===== config.mk =====
export PLATFORM = ihp-sg13g2
export DESIGN_NAME = vic_wb_buffer
export DESIGN_NICKNAME = d
export VERILOG_FILES = /design/src/rtl/vic_wb_buffer_pkg.sv /design/src/rtl/vic_wb_buffer_cam.sv /design/src/rtl/vic_wb_buffer.sv
export SDC_FILE = /design/constraint.sdc
export NUM_CORES = 1
export LEC_CHECK = 0
export ABC_AREA = 1
export BUFFER_PORTS_ARGS = -buffer_cell sg13g2_buf_2
export CAP_MARGIN = 0
export CORE_ASPECT_RATIO = 0.6
export CORE_MARGIN = 20
export CORE_UTILIZATION = 30
export DETAILED_ROUTE_END_ITERATION = 12
export SETUP_SLACK_MARGIN = 0.05
export SLEW_MARGIN = 20
export SYNTH_ARGS = -nofsm -noshare
export SYNTH_HDL_FRONTEND = slang
export SYNTH_SLANG_ARGS = --single-unit

===== constraint.sdc =====
create_clock -name clock -period 1.9 [get_ports clock]
set_input_delay 0.19 -clock clock [delete_from_list [all_inputs] [get_ports clock]]
set_output_delay 0.19 -clock clock [all_outputs]
set_load 0.05 [all_outputs]

===== src/rtl/vic_wb_buffer_pkg.sv =====
// Shared types for the victim-cache write-back buffer: cache line and buffer entry
// layouts, bus command encodings and the line-address helper.
package vic_wb_buffer_pkg;

   localparam int NUM_SET_BITS = 4;
   localparam int NUM_TAG_BITS = 13;
   localparam int ADDR_PAD_BITS = 64 - NUM_TAG_BITS - NUM_SET_BITS - 3;

   typedef enum logic [1:0] {
      BUS_NONE  = 2'b00,
      BUS_LOAD  = 2'b01,
      BUS_STORE = 2'b10
   } BUS_COMMAND;

   typedef struct packed {
      logic                    valid;
      logic                    dirty;
      logic [NUM_TAG_BITS-1:0] tag;
      logic [63:0]             data;
   } CACHE_LINE_T;

   typedef struct packed {
      logic                    valid;
      logic [NUM_TAG_BITS-1:0] tag;
      logic [NUM_SET_BITS-1:0] set_index;
      logic [63:0]             data;
   } WB_ENTRY_T;

   typedef enum logic {
      WB_IDLE  = 1'b0,
      WB_STORE = 1'b1
   } WB_STATE_T;

   function automatic logic [63:0] wb_addr(input logic [NUM_TAG_BITS-1:0] tag,
                                           input logic [NUM_SET_BITS-1:0] set_index);
      return {{ADDR_PAD_BITS{1'b0}}, tag, set_index, 3'b000};
   endfunction

endpackage


===== src/rtl/vic_wb_buffer_cam.sv =====
// DEPTH-way associative match of {set_index, tag} against the buffered entries;
// returns a one-hot (or empty) match vector.
module vic_wb_buffer_cam
   import vic_wb_buffer_pkg::*;
#(
   parameter int DEPTH = 4
) (
   input  logic [DEPTH-1:0]              entry_valid,
   input  logic [DEPTH*NUM_TAG_BITS-1:0] entry_tags,
   input  logic [DEPTH*NUM_SET_BITS-1:0] entry_sets,
   input  logic [NUM_TAG_BITS-1:0]       query_tag,
   input  logic [NUM_SET_BITS-1:0]       query_set_index,
   output logic [DEPTH-1:0]              match
);

   for (genvar gi = 0; gi < DEPTH; gi++) begin : g_way
      assign match[gi] = entry_valid[gi]
                      && (entry_tags[gi*NUM_TAG_BITS +: NUM_TAG_BITS] == query_tag)
                      && (entry_sets[gi*NUM_SET_BITS +: NUM_SET_BITS] == query_set_index);
   end

endmodule


===== src/rtl/vic_wb_buffer.sv =====
// Write-back buffer behind the victim cache: queues dirty evictions, drains them to
// memory with BUS_STORE, coalesces repeat evictions and serves dcache-miss probes.
module vic_wb_buffer
   import vic_wb_buffer_pkg::*;
#(
   parameter int DEPTH    = 4,
   parameter int PTR_BITS = $clog2(DEPTH)
) (
   input  logic                    clock,
   input  logic                    reset,
   input  logic                    fired_valid,
   input  CACHE_LINE_T             fired_victim,
   input  logic [NUM_SET_BITS-1:0] fired_set_index,
   input  logic                    mem_grant,
   input  logic [3:0]              mem2proc_response,
   input  logic                    lookup_valid,
   input  logic [NUM_SET_BITS-1:0] lookup_set_index,
   input  logic [NUM_TAG_BITS-1:0] lookup_tag,
   output logic [1:0]              proc2mem_command,
   output logic [63:0]             proc2mem_addr,
   output logic [63:0]             proc2mem_data,
   output logic                    lookup_hit,
   output logic [63:0]             lookup_data,
   output logic                    full,
   output logic                    empty,
   output logic [PTR_BITS:0]       wb_count
);

   WB_ENTRY_T             entries_reg [DEPTH];
   logic [PTR_BITS-1:0]   head_reg, tail_reg;
   logic [PTR_BITS:0]     count_reg, count_next;
   WB_STATE_T             state_reg, state_next;

   logic [DEPTH-1:0]              entry_valid;
   logic [DEPTH*NUM_TAG_BITS-1:0] entry_tags;
   logic [DEPTH*NUM_SET_BITS-1:0] entry_sets;
   logic [DEPTH-1:0]              lookup_match, fired_match, coalesce_match, head_onehot;
   logic                          enq, accept, coalesce, alloc;
   WB_ENTRY_T                     head_entry;

   for (genvar gi = 0; gi < DEPTH; gi++) begin : g_flat
      assign entry_valid[gi] = entries_reg[gi].valid;
      assign entry_tags[gi*NUM_TAG_BITS +: NUM_TAG_BITS] = entries_reg[gi].tag;
      assign entry_sets[gi*NUM_SET_BITS +: NUM_SET_BITS] = entries_reg[gi].set_index;
   end

   vic_wb_buffer_cam #(.DEPTH(DEPTH)) u_lookup_cam (
      .entry_valid     (entry_valid),
      .entry_tags      (entry_tags),
      .entry_sets      (entry_sets),
      .query_tag       (lookup_tag),
      .query_set_index (lookup_set_index),
      .match           (lookup_match)
   );

   vic_wb_buffer_cam #(.DEPTH(DEPTH)) u_coalesce_cam (
      .entry_valid     (entry_valid),
      .entry_tags      (entry_tags),
      .entry_sets      (entry_sets),
      .query_tag       (fired_victim.tag),
      .query_set_index (fired_set_index),
      .match           (fired_match)
   );

   assign head_entry  = entries_reg[head_reg];
   assign enq         = fired_valid && fired_victim.valid && fired_victim.dirty;
   assign accept      = (state_reg == WB_STORE) && mem_grant && (mem2proc_response != 4'd0);
   assign full        = (count_reg == (PTR_BITS+1)'(DEPTH));
   assign empty       = (count_reg == '0);
   assign wb_count    = count_reg;

   // The head leaving this cycle must not absorb new data, or that data would be lost.
   assign head_onehot    = accept ? ({{(DEPTH-1){1'b0}}, 1'b1} << head_reg) : '0;
   assign coalesce_match = fired_match & ~head_onehot;
   assign coalesce       = enq && (coalesce_match != '0);
   assign alloc          = enq && !coalesce && !full;

   always_comb begin
      count_next = count_reg;
      case ({alloc, accept})
         2'b10:   count_next = count_reg + 1'b1;
         2'b01:   count_next = count_reg - 1'b1;
         default: count_next = count_reg;
      endcase
   end

   always_ff @(posedge clock) begin
      if (reset) begin
         for (int i = 0; i < DEPTH; i++) entries_reg[i] <= '0;
         head_reg  <= '0;
         tail_reg  <= '0;
         count_reg <= '0;
      end else begin
         if (accept) begin
            entries_reg[head_reg].valid <= 1'b0;
            head_reg                    <= head_reg + 1'b1;
         end
         for (int i = 0; i < DEPTH; i++) begin
            if (coalesce && coalesce_match[i]) entries_reg[i].data <= fired_victim.data;
         end
         if (alloc) begin
            entries_reg[tail_reg] <= '{valid: 1'b1, tag: fired_victim.tag,
                                       set_index: fired_set_index, data: fired_victim.data};
            tail_reg              <= tail_reg + 1'b1;
         end
         count_reg <= count_next;
      end
   end

   always_ff @(posedge clock) begin
      if (reset) state_reg <= WB_IDLE;
      else       state_reg <= state_next;
   end

   always_comb begin
      state_next = state_reg;
      case (state_reg)
         WB_IDLE:  if (count_reg != '0 || enq) state_next = WB_STORE;
         WB_STORE: if (accept && count_next == '0) state_next = WB_IDLE;
         default:  state_next = WB_IDLE;
      endcase
   end

   always_comb begin
      proc2mem_command = BUS_NONE;
      proc2mem_addr    = '0;
      proc2mem_data    = '0;
      if (state_reg == WB_STORE) begin
         proc2mem_command = BUS_STORE;
         proc2mem_addr    = wb_addr(head_entry.tag, head_entry.set_index);
         proc2mem_data    = head_entry.data;
      end
   end

   // Probes see registered entries only; coalescing guarantees at most one match.
   always_comb begin
      lookup_data = '0;
      for (int i = 0; i < DEPTH; i++) begin
         if (lookup_valid && lookup_match[i]) lookup_data = lookup_data | entries_reg[i].data;
      end
   end
   assign lookup_hit = lookup_valid && (lookup_match != '0);

endmodule


==> impl_metrics.env, run 1 <==
export IMPL_p_per_area_mw_per_mm2=371
export IMPL_core_area_mm2=0.125
export IMPL_worst_slack_ns=-0.196
export IMPL_globalplace_congestion=0.603
export IMPL_die_width_um=498
export IMPL_crit_chain="buf_2 > xor2_1 > nor2_1 > nand4_1 > nor2b_2 > nand4_1 > buf_2 > nor2_2 > buf_8 > buf_1 > buf_8 > a22oi_1 > nand2_2 > buf_8"
export IMPL_cts_buffers_inserted=52
export IMPL_drv_fanout=0
export IMPL_row_count=72
export IMPL_clock_root_buffer="buf_16"
export IMPL_gr_usage_all_layers_pct=9.17
export IMPL_whs_ns=0.0890
export IMPL_portBuffers=260
export IMPL_drtPass1Iterations=5
export IMPL_routed_wl_um=114000
export IMPL_hpwl_um=91200
export IMPL_htree_levels=3
export IMPL_yosys_warnings=1
export IMPL_final_cell_mix="o21ai_1, tiehi, dfrbpq_1"
export IMPL_critPathArrivalTime_ns=1.91
export IMPL_largest_register_ffs=328
export IMPL_total_power_w=0.0191
export IMPL_ant_nets=0
export IMPL_cts_sinks=338
export IMPL_period_minus_slack_ns=2.10
export IMPL_timing_fmax_mhz=477
export IMPL_overflow=0
export IMPL_netlist_area_mm2=0.0378
export IMPL_ys_seq_elements=338
export IMPL_start_util_pct=30.3
export IMPL_ctsLongestPathBuffers=3
export IMPL_diodes=0
export IMPL_startpoint_type="flip-flop"
export IMPL_ios=309
export IMPL_syn_inst=2630
export IMPL_hold_buffers=0
export IMPL_final_common_cell="o21ai_1"
export IMPL_cp_max_fo=6
export IMPL_ir_drop_mv=14.0
export IMPL_cpPeakStageDelay_ns=0.20
export IMPL_grt_max_degree=9
export IMPL_maxSlewHeadroom_pct=87.8
export IMPL_rsz0062_at_grt="true"
export IMPL_finalCritPeriodShare_pct=110
export IMPL_vias=20506
export IMPL_crit_top_cell="buf_8"
export IMPL_clock_latency_ns=0.29
export IMPL_violations="negative setup slack"
export IMPL_antenna_found_initial=0
export IMPL_pre_cts_ws_ns=-0.197
export IMPL_status="complete, but fails checks"
export IMPL_path_clk_slew_ns=0.03
export IMPL_tightestPinTransition_ns=0.306
export IMPL_setup_violations=325
export IMPL_syn2layout_area_growth_pct=36.2
export IMPL_num_tap_cells=0
export IMPL_required_ns=1.71
export IMPL_drc=0
export IMPL_cp_end_kind="output pin"
export IMPL_maxCapViolCount=0
export IMPL_p_leak_nw=4980
export IMPL_hold_path_class="primary input to flip-flop"
export IMPL_synth_cell_types=34
export IMPL_hold_violations=0
export IMPL_critPathKind="flip-flop to output pin"
export IMPL_drtIter0Drc=1165
export IMPL_cpMaxStageDelayCell="dfrbpq_1"
export IMPL_vias_per_cell=5.75
export IMPL_cts_tree="done"
export IMPL_dieArea_mm2=0.157
export IMPL_die_y_um=315
export IMPL_grt_first_pass_wirelength_um=164000
export IMPL_fin_worst_skew_ns=0.00890
export IMPL_syn_avg_cell_area_um2=14.4
export IMPL_finalMaxSlewViolations=0
export IMPL_drive_gt1_share_pct=26.3
export IMPL_grt_pass1_vias=21081
export IMPL_yosysSeqAreaShare_pct=43.8
export IMPL_final_nets=3670
export IMPL_fillers=7680
export IMPL_wl_per_cell_um=31.9
## per-layer routing
layer | track usage [%] | up-vias | routed length, um
Metal1 | - | 10396 | -
Metal2 | 18.8 | 9288 | 50500
Metal3 | 17.6 | 738 | 57900
Metal4 | 0.123 | 84 | 4100
Metal5 | 0.222 | - | 1220
## cell usage after synthesis
cell / n / area share, %
nand2b_1: 5 / 0.12
nand2_1: 474 / 9.1
buf_2: 47 / 1.1
nor2_2: 9 / 0.26
inv_1: 278 / 4.0
nand2_2: 74 / 2.1
tielo: 1 / 0.019
dfrbpq_1: 338 / 44
nand3_1: 88 / 2.1
o21ai_1: 440 / 11
nor3_1: 10 / 0.24
nand3b_1: 1 / 0.034
and2_1: 10 / 0.24
buf_1: 151 / 2.9
buf_16: 27 / 3.2
xnor2_1: 26 / 1.0
a21oi_1: 246 / 5.9
nor3_2: 6 / 0.26
a221oi_1: 9 / 0.35
nor2b_2: 5 / 0.17
buf_4: 35 / 1.3
xor2_1: 31 / 1.2
nor4_1: 3 / 0.086
inv_4: 6 / 0.17
nand4_1: 16 / 0.46
buf_8: 39 / 2.4
a22oi_1: 167 / 4.8
and3_1: 1 / 0.034
tiehi: 1 / 0.019
nor2b_1: 9 / 0.22
nor2_1: 64 / 1.2
a21o_1: 3 / 0.10
inv_8: 4 / 0.19
inv_2: 6 / 0.12
## area by class of cell
cell class	instances	area (um2)	area share, %
multi-input combinational	1697	16100	31.2
tie	386	2800	5.44
inverter	294	1730	3.35
sequential	338	16600	32.3
clock buffer	58	2630	5.11
timing repair buffer	792	11600	22.6
## what timing repair did
item,4_1_cts,5_1_grt
setup buffers,75,45
setup endpoints to repair,432,456
gates resized for setup,520,107
pin swaps,52,66
## worst max-delay path: cells and delay by family, from the launching register on
| kind | cells | cell delay (ns) |
|---|---|---|
| flops | 1 | 0.20 |
| xor+xnor | 1 | 0.12 |
| buf+inv | 6 | 0.63 |
| compound gates | 1 | 0.07 |
| simple gates | 6 | 0.60 |
## cell families (layout without fill, tap and decap cells)
kind of cell / Yosys count / count (layout) / synth area share (%)
AO/OA/AOI/OAI: 865 / 865 / 21.7
AND/OR/NAND/NOR: 775 / 775 / 16.7
flip-flops: 338 / 338 / 43.8
buffers and inverters: 593 / 1144 / 15.5
other: 2 / 386 / 0.0384
XOR/XNOR: 57 / 57 / 2.19
## where the power goes
part | internal [W] | switching [W]
Sequential | 0.00980 | 0.0000671
Clock | 0.00444 | 0.00232
Combinational | 0.000798 | 0.00165
Total | 0.0150 | 0.00404
## path summary, 6_finish.rpt
path                      start                  to  slack, ns  cells after the start
max          entries_reg[1][66]      lookup_data[3]      -0.20                     14
min            fired_victim[18]  entries_reg[3][18]       0.09                      3
max reg2reg  entries_reg[0][65]  entries_reg[0][47]      -0.11                     15
min reg2reg  entries_reg[1][28]  entries_reg[1][28]       0.30                      2
## metrics by stage
step / area [um2] / util, % / instances / TNS [ns]
after floorplan: 40600 / - / 3014 / 0
final: 51500 / 41.3 / 3565 / -20.72
after global placement: 43700 / 35.1 / 3403 / -21.21
after detailed placement: 43700 / 35.1 / 3403 / -23.97
after CTS: 50500 / 40.5 / 3532 / -16.53
after global routing: 51500 / 41.3 / 3565 / -70.28
Power figures use the tool's default switching activity.
==> run 2: changes to the inputs <==
ABC_AREA = 0   (was 1)
==> run 2 against run 1 <==
Effect of this change: the run still ends with negative setup slack unresolved; count of clock-buffer cells in the layout did not move; register-to-register slack better by 0.07 ns; power is 2.4% lower; cell count down 14%; clock skew is essentially flat; die area rose by 0.30%; synthesized cell count shrank 16%; core utilization grew 1.1 points; flip-flop and latch count is the same; area after synthesis rose by 0.33%; worst setup slack better by 0.045 ns; global-route usage down 0.86 points; critical endpoint is now lookup_data[14].
==> impl_metrics.env, run 2 <==
export IMPL_status="complete, but fails checks"
export IMPL_violations="negative setup slack"
export IMPL_grt_max_degree=9
export IMPL_critPathKind="flip-flop to output pin"
export IMPL_ys_seq_elements=338
export IMPL_finalMaxSlewViolations=0
export IMPL_clock_latency_ns=0.29
export IMPL_hold_violations=0
export IMPL_total_power_w=0.0186
export IMPL_syn2layout_area_growth_pct=39.4
export IMPL_syn_avg_cell_area_um2=17.2
export IMPL_netlist_area_mm2=0.0379
export IMPL_die_y_um=315
export IMPL_grt_first_pass_wirelength_um=149000
export IMPL_setup_violations=137
export IMPL_die_width_um=499
export IMPL_yosysSeqAreaShare_pct=43.7
export IMPL_hold_path_class="primary input to flip-flop"
export IMPL_start_util_pct=30.4
export IMPL_largest_register_ffs=328
export IMPL_ant_nets=0
export IMPL_final_nets=3156
export IMPL_placed_cells=2917
export IMPL_whs_ns=0.0991
export IMPL_antenna_found_initial=0
export IMPL_ios=309
export IMPL_ctsLongestPathBuffers=3
export IMPL_diodes=0
export IMPL_drtIter0Drc=805
export IMPL_core_area_mm2=0.125
export IMPL_rsz0062_at_grt="true"
export IMPL_final_common_cell="tiehi"
export IMPL_combPwrFrac_pct=10.5
export IMPL_gr_usage_all_layers_pct=8.31
export IMPL_synthTopCellsByCount="dfrbpq_1, o21ai_1, buf_1"
export IMPL_cts_buffers_inserted=52
export IMPL_hpwl_um=82100
export IMPL_worst_slack_ns=-0.151
export IMPL_num_tap_cells=0
export IMPL_maxSlewHeadroom_pct=87.0
export IMPL_yosys_warnings=1
export IMPL_grt_pass1_vias=18826
export IMPL_critPathArrivalTime_ns=1.86
export IMPL_timing_fmax_mhz=487
export IMPL_clockPowerShare_pct=36.5
export IMPL_overflow=0
export IMPL_cts_tree="done"
export IMPL_internal_power_w=0.0152
export IMPL_ys_top_cells_by_area="dfrbpq_1, mux4_1, o21ai_1, mux2_1, a22oi_1"
export IMPL_drc=0
export IMPL_portBuffers=260
export IMPL_cp_max_fo=7
export IMPL_cts_sinks=338
export IMPL_ir_drop_mv=14.8
export IMPL_maxCapViolCount=0
export IMPL_globalplace_congestion=0.530
export IMPL_tightestPinTransition_ns=0.326
export IMPL_synth_top_area_cell="dfrbpq_1"
export IMPL_finalCritPeriodShare_pct=108
export IMPL_vias_per_cell=5.80
export IMPL_stdcell_count=3051
export IMPL_yosysTopAreaCellShare_pct=43.7
export IMPL_dieArea_mm2=0.157
export IMPL_routed_wl_um=104000
export IMPL_final_cell_mix="tiehi, dfrbpq_1, buf_2"
export IMPL_switching_share_pct=18.4
export IMPL_required_ns=1.71
export IMPL_syn_inst=2204
export IMPL_p_per_area_mw_per_mm2=352
export IMPL_period_minus_slack_ns=2.05
export IMPL_row_count=72
export IMPL_synth_main_ff_cell="dfrbpq_1"
export IMPL_power_switching_w=0.00342
export IMPL_wl_per_cell_um=34.0
export IMPL_drtPass1Iterations=4
export IMPL_drive_gt1_share_pct=24.7
export IMPL_place_area_mm2=0.0448
export IMPL_design_area_mm2=0.0529
export IMPL_htree_levels=3
export IMPL_path_clk_slew_ns=0.03
export IMPL_drv_fanout=0
export IMPL_cp_end_kind="output pin"
export IMPL_fin_worst_skew_ns=0.00848
export IMPL_final_setup_tns_ns=-8.74
export IMPL_synth_cell_types=37
export IMPL_vias=17709
export IMPL_seqPwrFrac_pct=52.9
export IMPL_clock_root_buffer="buf_16"
export IMPL_startpoint_type="flip-flop"
export IMPL_p_leak_nw=4970
export IMPL_yosysMostFrequentCell="dfrbpq_1"
[run 2: cell count changes after synthesis, sizes merged, moves of 62 or more]
| cell | before | now |
|---|---|---|
| mux4 | 0 | 81 |
| o21ai | 440 | 246 |
| inv | 294 | 151 |
| nand3b | 1 | 64 |
| nor2b | 14 | 88 |
| and2 | 10 | 88 |
| xnor2 | 26 | 96 |
| a21oi | 246 | 3 |
| a21o | 3 | 65 |
| mux2 | 0 | 84 |
| nand2 | 548 | 122 |
[run 2: metal layers]
metal | global-route usage, % | vias up | routed length [um]
Metal4 | 0.104 | 6 | 2210
Metal3 | 15.5 | 334 | 51900
Metal1 | - | 9098 | -
Metal2 | 17.8 | 8271 | 49700
Metal5 | 0 | - | 61
[run 2: metrics by stage]
step | setup WS (ns) | util [%]
2_1_floorplan | 0.0924 | -
3_3_place_gp | -0.262 | 35.9
3_5_place_dp | -0.233 | 35.9
4_1_cts | -0.193 | 40.8
5_1_grt | -0.296 | 42.4
6_report | -0.151 | 42.4
[run 2: layout make-up]
class / count / area [um2]
fill: 7391 / 71900
inverter: 151 / 822
timing repair buffer: 736 / 12600
tie: 386 / 2800
clock buffer: 58 / 2630
sequential: 338 / 16600
multi-input combinational: 1382 / 17400
[run 2: worst paths after layout]
check                     startpoint                 end  slack, ns  cells after the start
setup / recovery  entries_reg[1][78]     lookup_data[14]      -0.15                     12
hold / removal      fired_victim[60]  entries_reg[3][60]        0.1                      3
setup reg to reg  entries_reg[2][76]  entries_reg[0][61]      -0.04                     11
hold reg to reg    entries_reg[1][3]   entries_reg[1][3]       0.30                      2
[run 2: critical path, stage by stage, from the launching register on]
cell      delay, ns
dfrbpq_2       0.18
buf_8          0.08
xor2_1         0.13
nor4_2         0.17
nand3_1        0.12
nor4_2         0.17
and2_2         0.22
buf_16         0.12
buf_16         0.08
buf_16         0.07
a22oi_1        0.08
nand2_2        0.07
buf_8          0.09
[run 2: timing repair]
| item | 4_1_cts | 5_1_grt |
|---|---|---|
| resized for setup | 361 | 159 |
| hold buffers | 0 | 0 |
| setup endpoints to repair | 357 | 420 |
| hold endpoints to repair | 0 | 0 |
| setup buffers | 53 | 35 |
| pin swaps | 112 | 96 |
[run 2: kinds of logic (layout without fill, tap and decap cells)]
kind of cell / count (synthesis) / in the layout / share of synthesized area (%)
other cells: 2 / 386 / 0.0383
flops: 338 / 338 / 43.7
mux: 165 / 165 / 12.2
buf+inv: 482 / 945 / 11.5
compound gates: 446 / 446 / 11.9
xor+xnor: 141 / 141 / 5.40
simple gates: 630 / 630 / 15.2
[run 2: power groups by stage]
stage                     Sequential, W  Clock [W]  Combinational [W]
after floorplan                 0.00991          0            0.00134
after global placement          0.00993          0            0.00179
after detailed placement        0.00993          0            0.00180
after CTS                       0.00985    0.00686            0.00187
after global routing            0.00986    0.00713            0.00208
final                           0.00986    0.00680            0.00196
==> run 3: changes to the inputs <==
PLACE_DENSITY = 0.48   (was default)
==> run 3 against run 2 <==
Effect of this change: the run still ends with negative setup slack unresolved; clock skew rose by 0.0076 ns; global-route usage increased by 0.84 points; register-to-register slack lost 0.05 ns; worst hold slack worse by 0.0047 ns; power is 0.56% higher; flip-flop and latch count did not move; count of clock-buffer cells in the layout unchanged; sequential share of layout area grew 0.55 points; sequential power about the same; critical endpoint is now lookup_data[30].
==> impl_metrics.env, run 3 (synthesis gave the netlist of run 2 again) <==
export IMPL_diodes=0
export IMPL_largest_register_ffs=328
export IMPL_portBuffers=260
export IMPL_worst_slack_ns=-0.243
export IMPL_row_count=72
export IMPL_seqPwrFrac_pct=52.7
export IMPL_ios=309
export IMPL_hold_path_class="primary input to flip-flop"
export IMPL_ir_drop_mv=6.63
export IMPL_syn2layout_area_growth_pct=37.2
export IMPL_required_ns=1.71
export IMPL_ctsLongestPathBuffers=3
export IMPL_pre_cts_ws_ns=-0.304
export IMPL_final_core_util_pct=41.7
export IMPL_vias=17852
export IMPL_p_leak_nw=4970
export IMPL_antenna_found_initial=0
export IMPL_cts_buffers_inserted=52
export IMPL_routed_wl_um=114000
export IMPL_timing_fmax_mhz=467
export IMPL_cp_max_fo=7
export IMPL_gr_usage_all_layers_pct=9.14
export IMPL_clock_latency_ns=0.30
export IMPL_critPathKind="flip-flop to output pin"
export IMPL_drtPass1Iterations=4
export IMPL_vias_per_cell=5.82
export IMPL_dieArea_mm2=0.157
export IMPL_maxSlewHeadroom_pct=86.8
export IMPL_cts_sinks=338
export IMPL_cpMaxStageDelayCell="nand4_1"
export IMPL_fillers=7559
export IMPL_power_switching_w=0.00350
export IMPL_p_per_area_mw_per_mm2=360
export IMPL_final_setup_tns_ns=-20.33
export IMPL_final_cell_mix="tiehi, dfrbpq_1, buf_2"
export IMPL_ant_nets=0
export IMPL_setup_violations=249
export IMPL_maxCapViolCount=0
export IMPL_place_area_mm2=0.0451
export IMPL_drv_fanout=0
export IMPL_critPathArrivalTime_ns=1.95
export IMPL_die_y_um=315
export IMPL_globalplace_congestion=0.538
export IMPL_internal_power_w=0.0152
export IMPL_tightestPinTransition_ns=0.332
export IMPL_path_clk_slew_ns=0.03
export IMPL_design_area_mm2=0.0520
export IMPL_finalCritPeriodShare_pct=113
export IMPL_num_tap_cells=0
export IMPL_die_width_um=499
export IMPL_switching_share_pct=18.7
export IMPL_violations="negative setup slack"
export IMPL_overflow=0
export IMPL_status="complete, but fails checks"
export IMPL_finalMaxSlewViolations=0
export IMPL_hold_violations=0
export IMPL_drtIter0Drc=778
export IMPL_core_area_mm2=0.125
export IMPL_startpoint_type="flip-flop"
export IMPL_clock_root_buffer="buf_16"
export IMPL_drive_gt1_share_pct=23.8
export IMPL_period_minus_slack_ns=2.14
export IMPL_hpwl_um=90500
export IMPL_grt_first_pass_wirelength_um=162000
export IMPL_cts_tree="done"
export IMPL_start_util_pct=30.4
export IMPL_crit_top_cell="buf_8"
export IMPL_combPwrFrac_pct=10.9
export IMPL_cp_end_kind="output pin"
export IMPL_grt_pass1_vias=19127
export IMPL_fin_worst_skew_ns=0.0161
export IMPL_grt_max_degree=9
export IMPL_drc=0
export IMPL_cpPeakStageDelay_ns=0.26
export IMPL_rsz0062_at_grt="true"
export IMPL_clockPowerShare_pct=36.5
export IMPL_final_nets=3170
export IMPL_final_common_cell="tiehi"
export IMPL_htree_levels=3
export IMPL_crit_chain="xnor2_1 > nand4_1 > nor4_2 > buf_2 > and2_2 > buf_8 > buf_16 > buf_8 > a22oi_1 > nand2_2 > buf_8"
export IMPL_wl_per_cell_um=37.1
-- run 3: cell types whose count changed in the layout (fill, tap and decap cells not counted), moves of 7 or more --
cell	before	now
dfrbpq_1	321	309
nand2_1	47	54
buf_8	167	147
buf_16	158	141
buf_1	170	211
nand2_2	75	68
dfrbpq_2	17	29
-- run 3: path summary, 6_finish.rpt --
path | from | end | slack, ns | cells past startpoint
setup / recovery | entries_reg[0][71] | lookup_data[30] | -0.24 | 11
hold / removal | fired_victim[7] | entries_reg[3][7] | 0.09 | 3
setup reg to reg | entries_reg[1][65] | entries_reg[1][55] | -0.09 | 15
hold reg to reg | entries_reg[1][2] | entries_reg[1][2] | 0.30 | 2
-- run 3: routing by layer --
layer	vias up	share of wire (%)	wire length, um	track usage [%]
Metal1	9127	-	-	-
Metal2	8479	47	53600	19.1
Metal3	246	52	58800	17.5
Metal4	0	1.3	1430	0.0187
Metal5	-	0	0	0
-- run 3: final cells by class --
| type | instances | area, um2 | area share [%] |
|---|---|---|---|
| multi-input cells | 1382 | 17400 | 33.4 |
| flip-flops and latches | 338 | 16600 | 31.9 |
| repair buffers | 750 | 11800 | 22.6 |
| tie cells | 386 | 2800 | 5.39 |
| clock buffers | 58 | 2630 | 5.06 |
| inverters | 151 | 822 | 1.58 |
-- run 3: power groups by stage --
stage / sequential [W] / clock (W) / combinational, W
2_1_floorplan: 0.00991 / 0 / 0.00134
4_1_cts: 0.00986 / 0.00690 / 0.00192
6_report: 0.00986 / 0.00683 / 0.00203
3_5_place_dp: 0.00994 / 0 / 0.00186
3_3_place_gp: 0.00993 / 0 / 0.00185
5_1_grt: 0.00986 / 0.00718 / 0.00216
-- run 3: metrics by stage --
stage / cells / hold slack [ns] / total power (W)
after floorplan: 2588 / 0.277 / 0.0113
after global placement: 2948 / 0.290 / 0.0118
after detailed placement: 2948 / 0.297 / 0.0118
after CTS: 3035 / 0.0100 / 0.0187
after global routing: 3065 / 0.00780 / 0.0192
final: 3065 / 0.0945 / 0.0187
-- run 3: timing repair --
action                     in CTS  in global routing
hold buffers                    0                  0
setup buffers                  29                 36
setup endpoints to repair     431                404
pin swaps                      82                125
resized for setup             306                143
-- run 3: critical path, delay by kind of cell, from the launching register on --
kind            cells  cell delay [ns]
flops               1             0.22
compound gates      1             0.08
xor+xnor            1             0.20
buf+inv             5             0.49
simple gates        4             0.67
